[src/rtl/alu_arbiter_pkg.sv]
// Shared definitions for the two-port ALU arbiter:
// opcode map, illegal-op boundary and controller states.
package alu_arbiter_pkg;

  localparam logic [2:0] ALU_ADD    = 3'b000;
  localparam logic [2:0] ALU_SUB    = 3'b001;
  localparam logic [2:0] ALU_AND    = 3'b010;
  localparam logic [2:0] ALU_OR     = 3'b011;
  localparam logic [2:0] ALU_SRL    = 3'b100;
  localparam logic [2:0] ALU_SRA    = 3'b101;
  // Every opcode at or above this value is illegal.
  localparam logic [2:0] ALU_ILL_LO = 3'b110;

  typedef enum logic [1:0] {
    S_IDLE = 2'd0,
    S_EXEC = 2'd1,
    S_RESP = 2'd2
  } state_e;

endpackage

[src/rtl/alu_arbiter_core.sv]
// Combinational ALU shared by both arbiter ports.
// Ports: i_a, i_b, i_op in; o_c result, o_err illegal op.
module alu_core
  import alu_arbiter_pkg::*;
#(
  parameter int WIDTH = 32,
  parameter int OPW   = 3
) (
  input  logic [WIDTH-1:0] i_a,
  input  logic [WIDTH-1:0] i_b,
  input  logic [OPW-1:0]   i_op,
  output logic [WIDTH-1:0] o_c,
  output logic             o_err
);

  assign o_err = (i_op >= OPW'(ALU_ILL_LO));

  // Shifts use the whole B value: amounts of WIDTH
  // or more give zero / full sign fill.
  always_comb begin
    o_c = '0;
    case (i_op)
      OPW'(ALU_ADD): o_c = i_a + i_b;
      OPW'(ALU_SUB): o_c = i_a - i_b;
      OPW'(ALU_AND): o_c = i_a & i_b;
      OPW'(ALU_OR):  o_c = i_a | i_b;
      OPW'(ALU_SRL): o_c = i_a >> i_b;
      OPW'(ALU_SRA): o_c = $unsigned($signed(i_a) >>> i_b);
      default:       o_c = '0;
    endcase
  end

endmodule

[src/rtl/alu_arbiter.sv]
// Round-robin arbiter sharing one ALU between two ports.
// Ports: clk, reset, req0/req1 cmd channels, resp0/resp1.
module alu_arbiter
  import alu_arbiter_pkg::*;
#(
  parameter int WIDTH = 32,
  parameter int OPW   = 3
) (
  input  logic             clk,
  input  logic             reset,
  input  logic             req0_valid,
  output logic             req0_ready,
  input  logic [WIDTH-1:0] req0_a,
  input  logic [WIDTH-1:0] req0_b,
  input  logic [OPW-1:0]   req0_op,
  input  logic             req1_valid,
  output logic             req1_ready,
  input  logic [WIDTH-1:0] req1_a,
  input  logic [WIDTH-1:0] req1_b,
  input  logic [OPW-1:0]   req1_op,
  output logic             resp0_valid,
  input  logic             resp0_ready,
  output logic [WIDTH-1:0] resp0_data,
  output logic             resp0_err,
  output logic             resp1_valid,
  input  logic             resp1_ready,
  output logic [WIDTH-1:0] resp1_data,
  output logic             resp1_err
);

  state_e           r_state;
  state_e           w_state_nxt;
  logic             r_last;
  logic             r_owner;
  logic [WIDTH-1:0] r_a;
  logic [WIDTH-1:0] r_b;
  logic [OPW-1:0]   r_op;
  logic [WIDTH-1:0] r_res;
  logic             r_err;
  logic             w_gnt0;
  logic             w_gnt1;
  logic             w_hs;
  logic             w_acc;
  logic [WIDTH-1:0] w_c;
  logic             w_err;

  // r_last holds the last winner; on a tie the
  // other port wins.
  assign w_gnt0 = req0_valid & (~req1_valid | r_last);
  assign w_gnt1 = req1_valid & (~req0_valid | ~r_last);

  // Reset gating keeps ready low for the whole time
  // reset is held, not just after the first edge.
  assign req0_ready = (r_state == S_IDLE) & w_gnt0 & ~reset;
  assign req1_ready = (r_state == S_IDLE) & w_gnt1 & ~reset;
  assign w_hs = req0_ready | req1_ready;

  assign resp0_valid = (r_state == S_RESP) & ~r_owner;
  assign resp1_valid = (r_state == S_RESP) & r_owner;
  assign resp0_data  = resp0_valid ? r_res : '0;
  assign resp1_data  = resp1_valid ? r_res : '0;
  assign resp0_err   = resp0_valid & r_err;
  assign resp1_err   = resp1_valid & r_err;

  // The non-owner's resp_ready is masked out here.
  assign w_acc = (resp0_valid & resp0_ready)
               | (resp1_valid & resp1_ready);

  alu_core #(
    .WIDTH (WIDTH),
    .OPW   (OPW)
  ) u_core (
    .i_a   (r_a),
    .i_b   (r_b),
    .i_op  (r_op),
    .o_c   (w_c),
    .o_err (w_err)
  );

  always_comb begin
    w_state_nxt = r_state;
    case (r_state)
      S_IDLE:  if (w_hs) w_state_nxt = S_EXEC;
      S_EXEC:  w_state_nxt = S_RESP;
      S_RESP:  if (w_acc) w_state_nxt = S_IDLE;
      default: w_state_nxt = S_IDLE;
    endcase
  end

  always_ff @(posedge clk or posedge reset) begin
    if (reset) r_state <= S_IDLE;
    else       r_state <= w_state_nxt;
  end

  always_ff @(posedge clk or posedge reset) begin
    if (reset) begin
      r_last  <= 1'b1;
      r_owner <= 1'b0;
      r_a     <= '0;
      r_b     <= '0;
      r_op    <= '0;
      r_res   <= '0;
      r_err   <= 1'b0;
    end else begin
      if (w_hs) begin
        r_owner <= req1_ready;
        r_last  <= req1_ready;
        r_a     <= req1_ready ? req1_a  : req0_a;
        r_b     <= req1_ready ? req1_b  : req0_b;
        r_op    <= req1_ready ? req1_op : req0_op;
      end
      if (r_state == S_EXEC) begin
        r_res <= w_c;
        r_err <= w_err;
      end
    end
  end

endmodule

[config.mk]
export PLATFORM = asap7
export DESIGN_NAME = alu_arbiter
export DESIGN_NICKNAME = d
export VERILOG_FILES = /design/src/rtl/alu_arbiter_pkg.sv /design/src/rtl/alu_arbiter_core.sv /design/src/rtl/alu_arbiter.sv
export SDC_FILE = /design/constraint.sdc
export NUM_CORES = 1
export LEC_CHECK = 0
export BUFFER_PORTS_ARGS = -buffer_cell BUFx4_ASAP7_75t_R
export CORE_MARGIN = 1
export CORE_UTILIZATION = 30
export CORNER = TC
export CTS_BUF_LIST = BUFx16f_ASAP7_75t_R
export CTS_CLUSTER_SIZE = 8
export DETAILED_ROUTE_END_ITERATION = 12
export GPL_TIMING_DRIVEN = 0
export PLACE_DENSITY = 0.53
export SLEW_MARGIN = 40
export SYNTH_ARGS = -nofsm -noshare
export SYNTH_HDL_FRONTEND = slang
export SYNTH_SLANG_ARGS = --single-unit
[constraint.sdc]
# times in ps, capacitances in fF
create_clock -name clk -period 1330 [get_ports clk]
set_input_delay 332.5 -clock clk [delete_from_list [all_inputs] [get_ports clk]]
set_output_delay 332.5 -clock clk [all_outputs]
set_load 1 [all_outputs]
# Word-level counts from Yosys, hierarchy flattened
# Cells that the tools add are included.
classes:
  multipliers: 0
  n_bitwise: 23
  div: 0
  reduce_logical: 3
  order_cmp: 1
  add_sub_neg: 2
  shift: 2
  muxes: 9
  n_eq_ne: 9
op_table:
  columns: ["operator", "n"]
  rows:
  - ["$pmux W32 S6", 1]
  - ["$mux W32", 4]
  - ["$add A32 B32 Y32", 1]
  - ["$and A32 B32 Y32", 1]
  - ["$or A32 B32 Y32", 1]
  - ["$shr A32 B32 Y32", 1]
  - ["$sshr A32 B32 Y32", 1]
  - ["$sub A32 B32 Y32", 1]
  - ["$and A1 B1 Y1", 12]
  - ["$eq A3 B2 Y1 const B", 2]
  - ["$eq A3 B3 Y1 const B", 2]
  - ["$pmux W2 S3", 1]
  - ["$not A1 Y1", 5]
  - ["$mux W2", 2]
  - ["$ne A2 B2 Y1 const B", 2]
  - ["$or A1 B1 Y1", 4]
  - ["$eq A3 B1 Y1 const B", 1]
  - ["$ge A3 B3 Y1 const B", 1]
  - ["$logic_not A3 Y1", 1]
  - ["$mux W3", 1]
  - ["$eq A2 B1 Y1 const B", 1]
  - ["$eq A2 B2 Y1 const B", 1]
  - ["$logic_not A2 Y1", 1]
  - ["$reduce_and A2 Y1", 1]
totals:
  mem_count: 0
  wordCells: 57
  out_inout_bits: 70
  reg_bits: 104
  mem_bits_ro: 0
  mem_bits_rw: 0
  latchBits: 0
  in_bits: 140

# Longest topological paths before layout
# Gate-level depths: netlist of run 1.
logic_depth:
  ltp_word: 8
  mapped_depth: 16
  depth_no_buf: 14

# Hierarchy
# Synthesis of run 1 repeated with hierarchy kept, for this count alone.
unflattened:
  cells_unflattened: 1669
  hier_area_um2: 208.086
modules_own_cells:
  columns: ["module", "area_each_um2", "instances", "cells_each", "seq_area_each_um2"]
  rows:
  - ["alu_core", 113.418, 1, 1077, 0.000]
  - ["alu_arbiter", 94.668, 1, 592, 39.424]

# Least setup slack after synthesis of run 1
# Ideal clock, no wire load.
synth_path:
  path_kind: "in2out"
  start: "input reset"
  end: "output req0_ready"
  slack_ps: 180.7
  required_ps: 997.5
  n_path_buf: 2
  cell_stages: 5
  t_arrival_ps: 816.8
  cell_sequence: "INVx1 -> AND3x1 -> AND3x1 -> BUFx2 -> BUFx2"
synth_between:
  elab_chain_cells: 2
synth_lines:
  columns: ["element", "line_no", "rtl"]
  rows:
  - ["from (decl)", "alu_arbiter.sv:10", "input logic reset,"]
  - ["$not A1 Y1", "alu_arbiter.sv:54", "assign req0_ready = (r_state == S_IDLE) & w_gnt0 & ~reset;"]
  - ["$and A1 B1 Y1", "alu_arbiter.sv:54", null]
  - ["to (decl)", "alu_arbiter.sv:12", "output logic req0_ready,"]
# No other way between the ends.

# Worst setup path in the final report of run 1
layout_path:
  start: "input reset"
  end: "output req1_ready"
layout_between:
  elab_chain_cells: 2
layout_lines:
  columns: ["element", "line_no", "rtl"]
  rows:
  - ["$not A1 Y1", "alu_arbiter.sv:55", "assign req1_ready = (r_state == S_IDLE) & w_gnt1 & ~reset;"]
  - ["$and A1 B1 Y1", "alu_arbiter.sv:55", null]
  - ["to (decl)", "alu_arbiter.sv:17", "output logic req1_ready,"]
# No other way between the ends.

==> out/results.tsv, run 1 <==
metric	value	unit
outcome	complete, no violations	
Worst-path clk slew	16	ps
#FFs+latches synth	104	
Final period util	0.780	
Hold Vio Cnt, Final	0	
Die H	28.6	µm
number of antenna diodes	0	
most frequent cells in the layout	BUFx4, OA21x2, NAND2x1, INVx1, BUFx2	
Logic pwr share	0.817	
clock share of power	0.053	
maximum vdd drop	0.00180	V
M3 WL post-DR	3.57	mm
Peak Freq	0.964	GHz
Distinct cells, synth	45	
Yosys warning count	1	
Worst setup EP type	primary output	
core area	703	µm²
first-pass GRT wire length	11.1	mm
crit-path max FO	34	
nets	2336	
Iteration-0 DRC Markers	523	
Post-Syn Area	212	µm²
io pins	210	
worst hold stages	1	
Finished Layout Cells	2446	
Post-CTS Setup Inserts	0	
worst setup path endpoint	req1_ready	
GR Util M4	0.0344	
Mapped Cells	1869	
worst r2r src	r_op[1]	
Yosys top cell by area	DFFASRHQNx1	
switching part of the total power	0.493	
most used routing layer	M2	
main combinational cell family by area after synthesis	compound AO/OA/AOI/OAI gates	
top post-synthesis cells by area	DFFASRHQNx1, OA21x2, NAND2x1, OA211x2, AO21x1	
hold buffers post-CTS	0	
All-Layer GR Usage	0.111	
die width	28.6	µm
CTS max path bufs	2	
Power Dens Cells	7070	nW/µm²
vias in the first global route	17555	
Tmin final	1037	ps
routing usage on M3	0.213	
Fill cells	3594	
simple logic cell fraction of the synthesized area	0.299	
M4 wire len	847	µm
initial core utilization	0.302	
Via density	8.18	
syn avg cell area	0.114	µm²
clock sinks	104	
M2 Use GR	0.264	
Row Count	98	
Startpoint Class	input pin	
Area Growth Syn to Fin	18.2	%
CTS H-tree lvls	3	
register area	39.4	µm²
Flop pwr share	0.130	
TritonCTS buffer count	9	
crit path cell chain	BUFx4, INVx4, BUFx16f, BUFx16f, AND3x1, NAND2x1, BUFx2, INVx1, BUFx4	
hpwl dp	6.57	mm
area occupied by multi-input gates	153	µm²
global placer's final weighted congestion	0.647	
final setup skew	5.07	ps
r2r endpoint	r_res[26]	
Seq/Total Area, Yosys	0.186	
Slew @ Worst Pin	111	ps
arrival time at the worst endpoint	705	ps
Adder-Cell Fraction of Synth Area	0.0306	
full die area	818	µm²
P_int	0.900	mW
CP required	998	ps
min-delay src	r_last	
placed cell count	2430	
slowest stage delay, CP	55	ps
unrepaired setup endpoints after global routing	false	
Reg2Reg Depth	15	
WS Path Type	in2out	
Root Buffer	BUFx16f	
Net Switching	0.874	mW
xor and xnor area share after synthesis	0.0462	
LEAKAGE	200	nW
fin util	0.357	
remaining global-route overflow	0	
R2R Setup Slk	706	ps
# port buffers	209	
DRT M2 WL	3.05	mm
Max-slew headroom	0.653	
WL final	7.77	mm
CTS tree	built	
WL/cell	3.18	µm
Final Setup Violations	0	
Routed Antenna Nets	0	
Main synth FF type	DFFASRHQNx1	
Slew Limit Fails	0	
Async S/R FF share, synth	1.00	
# DRC	0	
largest net degree at the start of global routing	35	
layout cell share with drive strength beyond 1	0.451	
commonest non-fill, non-tap cell in the layout	BUFx4	
CTS resizes	0	
Clk Latency, worst-skew pair	55	ps
Hold Crit Class	reg2reg	
Slowest-stage cell, CP	BUFx2	
Worst Setup SP	reset	
Synth top area share	0.186	
drt pass-1 iters	4	
vias after detailed routing	20005	
Compound-Gate Fraction of Synth Area	0.347	
Max Cap Viol	0	
-- power by group through the flow --
stage               combinational, mW  sequential [mW]  clock (mW)
floorplan                        1.18            0.217           0
global placement                 1.42            0.233           0
detailed placement               1.43            0.233           0
CTS                              1.43            0.231      0.0959
global route                     1.50            0.235      0.0994
finish                           1.45            0.230      0.0941
-- stage by stage --
stage | setup WS [ps] | instance area, µm² | hold WS [ps] | power (mW) | setup TNS (ps)
global route | 268 | 251 | 66.2 | 1.83 | 0
finish | 293 | 251 | 62.6 | 1.77 | 0
floorplan | 181 | 217 | 60.1 | 1.40 | 0
global placement | -72.0 | 245 | 63.3 | 1.65 | -107
CTS | 295 | 251 | 63.3 | 1.76 | 0
detailed placement | 296 | 246 | 62.8 | 1.66 | 0
-- routing by layer --
layer / up-vias / part of all wire
M1: 7198 / -
M2: 11042 / 0.39
M3: 1572 / 0.46
M4: 189 / 0.11
M5: 4 / 0.039
M6: 0 / 0.00039
M7: - / 0
-- cells in the mapped netlist (7+ instances only) --
cell / count
NOR2x1: 108
NAND2x1: 181
OAI21x1: 36
AO221x1: 29
AND2x2: 93
XOR2x2: 13
OR2x2: 43
OA211x2: 133
DFFASRHQNx1: 104
AO21x1: 151
OA21x2: 183
NOR3x1: 10
AND3x1: 97
MAJx2: 48
INVx1: 158
AND5x1: 8
AO211x2: 8
OR3x1: 60
AND4x1: 50
BUFx2: 156
OR4x1: 18
OA31x2: 14
AOI211x1: 17
NAND3x1: 11
AOI22x1: 10
BUFx3: 7
AO32x1: 15
AOI21x1: 21
XNOR2x2: 47
-- sequential cells by signal (all words and copies together) (netlist names) --
signal / flops
r_a: 32
r_b: 32
r_err: 1
r_last: 1
r_op: 3
r_owner: 1
r_res: 32
r_state: 2
-- how the worst min path moves through the flow --
stage / to / slack, ps
global route: r_last / 66
CTS: r_last / 63
floorplan: r_last / 60
finish: r_last / 63
global placement: r_last / 63
detailed placement: r_last / 63
-- cells by family after synthesis --
| group | Yosys count |
|---|---|
| other cells | 1 |
| simple gates | 689 |
| fa+ha+maj | 49 |
| compound gates | 641 |
| xor+xnor | 61 |
| flops | 104 |
| buf+inv | 324 |
-- worst max-delay path, delay by kind of cell --
| kind | cells | cell delay [ps] |
|---|---|---|
| and+or+nand+nor | 2 | 88 |
| buffers and inverters | 7 | 241 |
-- layout make-up --
type                       instances  area share
multi-input combinational       1440       0.612
buffer                           166      0.0495
clock buffer                       9      0.0115
tie                              104      0.0181
clock inverter                     7     0.00645
inverter                         158      0.0277
timing repair buffer             212      0.0889
sequential                       104       0.157
tap                              246      0.0286
Power figures use the tool's default switching activity.
==> run 2: changes to the inputs <==
Settings changed: ABC_AREA set to 1.
Clock period 1330 ps to 1080 ps, I/O delays scaled along.
==> run 2 against run 1 <==
Net effect:
- synthesized cell count rose by 12%
- clock skew rose by 2.4 ps
- sequential cell count did not move
- critical endpoint is now req0_ready
- clock-buffer cell count did not move
- sequential share of layout area fell by 0.88 points
==> out/results.tsv, run 2 <==
metric	value	unit
Fill cells	3946	
Slew Limit Fails	0	
Crit path top cell by count	BUFx4	
nets	2551	
M4 wire len	935	µm
Max Cap Viol	0	
WL final	8.09	mm
unrepaired setup endpoints after global routing	false	
Worst Setup SP	reset	
pre-CTS setup slack	343	ps
full die area	873	µm²
die width	29.5	µm
biggest regs	r_a x32, r_b x32, r_res x32	
Row Count	101	
CTS max path bufs	2	
outcome	complete, no violations	
Post-CTS Setup Inserts	0	
Final Setup Violations	0	
Logic pwr share	0.815	
LEAKAGE	207	nW
count leader, synth	NAND2x1	
first-pass GRT wire length	11.4	mm
CTS tree	built	
Iteration-0 DRC Markers	306	
Via density	7.60	
clock share of power	0.054	
worst r2r src	r_b[2]	
Area Growth Syn to Fin	16.7	%
io pins	210	
WS Path Type	in2out	
Seq/Total Area, Yosys	0.173	
crit-path max FO	27	
DRT M2 WL	3.27	mm
Max-slew headroom	0.643	
CP required	810	ps
Slowest-stage cell, CP	AND5x1	
min-delay src	r_res[1]	
Fin Setup TNS	0	ps
Distinct cells, synth	38	
Post-Layout Inst Area	266	µm²
hold buffers post-CTS	0	
Power Dens Cells	7690	nW/µm²
Startpoint Class	input pin	
Clk Latency, worst-skew pair	56	ps
TritonCTS buffer count	9	
Slew @ Worst Pin	114	ps
most common library cells after synthesis	NAND2x1, INVx1, AOI21x1, NOR2x1, OAI21x1	
Yosys warning count	1	
Main synth FF type	DFFASRHQNx1	
CTS resizes	0	
# port buffers	209	
vias after detailed routing	20267	
layout cell share with drive strength beyond 1	0.254	
Yosys top cell by area	DFFASRHQNx1	
most frequent cells in the layout	NAND2x1, INVx1, AOI21x1, NOR2x1, BUFx4	
commonest non-fill, non-tap cell in the layout	NAND2x1	
M3 WL post-DR	3.72	mm
Routed Antenna Nets	0	
Placement Cell Area	262	µm²
Hold Crit Class	reg2reg	
slowest stage delay, CP	63	ps
Net Switching	1.20	mW
Peak Freq	1.36	GHz
crit path cell chain	BUFx4, INVx4, AND5x1, BUFx2, BUFx4	
arrival time at the worst endpoint	467	ps
final setup skew	7.52	ps
hpwl dp	7.15	mm
drt pass-1 iters	4	
Final period util	0.683	
Hold Vio Cnt, Final	0	
WL/cell	3.03	µm
top post-synthesis cells by area	DFFASRHQNx1, AOI21x1, OAI21x1, NAND2x1, NOR2x1	
P_int	0.844	mW
final worst slack	343	ps
Mapped Cells	2084	
vias in the first global route	17717	
Post-Syn Area	228	µm²
Die H	29.5	µm
CTS H-tree lvls	3	
largest net degree at the start of global routing	34	
syn avg cell area	0.109	µm²
Synth top area share	0.173	
Flop pwr share	0.131	
switching part of the total power	0.587	
#FFs+latches synth	104	
remaining global-route overflow	0	
All-Layer GR Usage	0.110	
number of antenna diodes	0	
global placer's final weighted congestion	0.662	
maximum vdd drop	0.00210	V
Worst setup EP type	primary output	
clock sinks	104	
Async S/R FF share, synth	1.00	
initial core utilization	0.304	
Worst-path clk slew	16	ps
Tmin final	737	ps
core area	750	µm²
# DRC	0	
Root Buffer	BUFx16f	
## run 2: per-layer routing
| metal | track usage | up-vias | part of all wire |
|---|---|---|---|
| M2 | 0.265 | 11251 | 0.40 |
| M7 | 0 | - | 0 |
| M6 | 0 | 0 | 0.00025 |
| M1 | - | 7508 | - |
| M4 | 0.0390 | 142 | 0.12 |
| M3 | 0.214 | 1364 | 0.46 |
| M5 | 0.0178 | 2 | 0.020 |
## run 2: final timing paths
path | to | cells after the start | slack (ps)
max in group asynchronous | r_res[7] | 4 | 716
hold / removal | r_res[1] | 3 | 73
min in group asynchronous | r_b[14] | 2 | 238
hold reg to reg | r_res[1] | 3 | 73
setup / recovery | req0_ready | 5 | 343
setup reg to reg | r_res[31] | 18 | 517
## run 2: power by group through the flow
stage | Clock, mW | Sequential (mW) | Combinational, mW
floorplan | 0 | 0.254 | 1.37
global placement | 0 | 0.270 | 1.64
detailed placement | 0 | 0.270 | 1.65
CTS | 0.112 | 0.267 | 1.65
global route | 0.116 | 0.271 | 1.73
finish | 0.111 | 0.268 | 1.67
## run 2: critical path: cells and delay by family
family                 cells  cell delay [ps]
and+or+nand+nor            1               63
buffers and inverters      4              130
## run 2: kinds of logic (layout without fill, tap and decap cells)
logic type | Yosys count | after routing | synth area share
simple gates | 823 | 823 | 0.341
fa+ha+maj | 21 | 21 | 0.0124
flops | 104 | 104 | 0.173
xor+xnor | 29 | 29 | 0.0204
compound gates | 739 | 739 | 0.364
buf+inv | 367 | 594 | 0.0895
other cells | 1 | 104 | 0.000192
## run 2: area by class of cell
| type | count | area, µm² | area share |
|---|---|---|---|
| tap | 253 | 7.38 | 0.0278 |
| sequential | 104 | 39.4 | 0.148 |
| buffer | 124 | 9.65 | 0.0363 |
| inverter | 243 | 10.8 | 0.0406 |
| multi-input combinational | 1612 | 168 | 0.631 |
| timing repair buffer | 212 | 22.3 | 0.0839 |
| clock inverter | 6 | 0.962 | 0.00362 |
| clock buffer | 9 | 2.89 | 0.0109 |
| tie | 104 | 4.55 | 0.0171 |
## run 2: stage by stage
step | hold slack (ps) | utilization | instances | power, mW
detailed placement | 74.9 | 0.349 | 2652 | 1.92
CTS | 74.9 | 0.354 | 2667 | 2.03
global route | 76.6 | 0.354 | 2667 | 2.12
global placement | 72.8 | 0.348 | 2649 | 1.91
floorplan | 70.0 | - | 2187 | 1.62
finish | 73.3 | 0.354 | 2667 | 2.04
==> run 3: changes to the inputs <==
Clock period 1080 ps to 710 ps, I/O delays scaled along.
==> run 3 against run 2 <==
Net effect:
- sequential power is 52% higher
- largest cell class unchanged
- hold slack got worse by 0.32 ps
- highest routed layer unchanged
- register-to-register slack worse by 380 ps
- sequential cell count did not move
- critical path type unchanged
- wire length fell by 0.16%
- clock-buffer cell count unchanged
- largest power group unchanged
- clock power is 58% higher
==> out/results.tsv, run 3 (synthesis results as in run 2) <==
metric	value	unit
outcome	complete, no violations	
CTS max path bufs	2	
full die area	873	µm²
register area	39.4	µm²
maximum vdd drop	0.00320	V
Max Cap Viol	0	
first-pass GRT wire length	11.5	mm
core area	750	µm²
Post-CTS Setup Inserts	0	
CTS tree	built	
CP required	533	ps
largest net degree at the start of global routing	42	
Clk Latency, worst-skew pair	57	ps
Power Dens Cells	11700	nW/µm²
Slew @ Worst Pin	118	ps
Routed Antenna Nets	0	
Peak Freq	1.71	GHz
All-Layer GR Usage	0.110	
CTS resizes	0	
Startpoint Class	input pin	
Area Growth Syn to Fin	16.9	%
WS Path Type	in2out	
arrival time at the worst endpoint	407	ps
nets	2550	
commonest non-fill, non-tap cell in the layout	NAND2x1	
pre-CTS setup slack	121	ps
layout cell share with drive strength beyond 1	0.254	
CTS H-tree lvls	3	
Final period util	0.823	
unrepaired setup endpoints after global routing	false	
TritonCTS buffer count	9	
final worst slack	126	ps
WL/cell	3.03	µm
crit-path max FO	41	
Tmin final	584	ps
global placer's final weighted congestion	0.658	
WL final	8.08	mm
Row Count	101	
# port buffers	209	
die width	29.5	µm
remaining global-route overflow	0	
Max-slew headroom	0.632	
Hold Crit Class	reg2reg	
hold buffers post-CTS	0	
Root Buffer	BUFx16f	
Via density	7.59	
# DRC	0	
biggest regs	r_a x32, r_b x32, r_res x32	
Hold Vio Cnt, Final	0	
initial core utilization	0.304	
number of antenna diodes	0	
most frequent cells in the layout	NAND2x1, INVx1, AOI21x1, NOR2x1, BUFx4	
vias in the first global route	17741	
Slew Limit Fails	0	
area occupied by multi-input gates	168	µm²
Fill cells	3839	
final setup skew	8.96	ps
Iteration-0 DRC Markers	301	
hpwl dp	7.12	mm
Worst-path clk slew	16	ps
drt pass-1 iters	6	
Final Setup Violations	0	
Hold WS	73.0	ps
vias after detailed routing	20245	
LEAKAGE	207	nW
Die H	29.5	µm
clock sinks	104	
io pins	210	
Worst setup EP type	primary output	
-- run 3: cell types whose count changed in the layout (fill, tap and decap cells not counted) --
cell and change:
INVx3 +2, CKINVDCx6p67 -1, CKINVDCx8 +1, BUFx24 +2
INVx5 +1, CKINVDCx5p33 +2, INVx2 -2, INVx4 -2
BUFx16f -3
-- run 3: path summary, 6_finish.rpt --
path	start	to	slack, ps	depth (start not counted)
setup / recovery	reset	req0_ready	126	6
hold / removal	r_res[0]	r_res[0]	73	3
setup reg to reg	r_op[1]	r_res[18]	137	17
hold reg to reg	r_res[0]	r_res[0]	73	3
max in group asynchronous	reset	r_res[8]	468	3
min in group asynchronous	reset	r_a[22]	138	2
-- run 3: through the flow --
stage,std cells,setup TNS [ps],utilization,cell area [µm²],power [mW]
floorplan,2187,0,-,232,2.47
global placement,2649,-12.9,0.348,261,2.91
detailed placement,2651,0,0.349,262,2.92
CTS,2667,0,0.355,266,3.10
global route,2667,0,0.355,266,3.23
finish,2667,0,0.355,266,3.11
-- run 3: layout make-up --
class	instances	area share
inverter	243	0.0405
multi-input combinational	1612	0.630
tap	253	0.0277
tie	104	0.0171
clock buffer	9	0.0108
buffer	124	0.0363
clock inverter	7	0.00570
sequential	104	0.148
timing repair buffer	211	0.0834
-- run 3: layer usage --
metal	up-vias	share of wire	routed length (µm)	GRT usage
M1	7507	-	-	-
M4	113	0.10	821	0.0304
M7	-	0	0	0
M2	11365	0.41	3310	0.272
M6	0	0.0025	20	0.00205
M3	1254	0.47	3780	0.215
M5	6	0.019	152	0.0179
-- run 3: critical path, stage by stage --
cell and delay [ps]:
BUFx4 26, INVx5 24, BUFx24 42, AND5x1 58, BUFx2 41, BUFx4 33
-- run 3: where the power goes --
part           internal, mW  total (mW)  switching (mW)
clock network        0.0934       0.175          0.0817
registers             0.312       0.408          0.0956
logic                 0.879        2.53            1.65
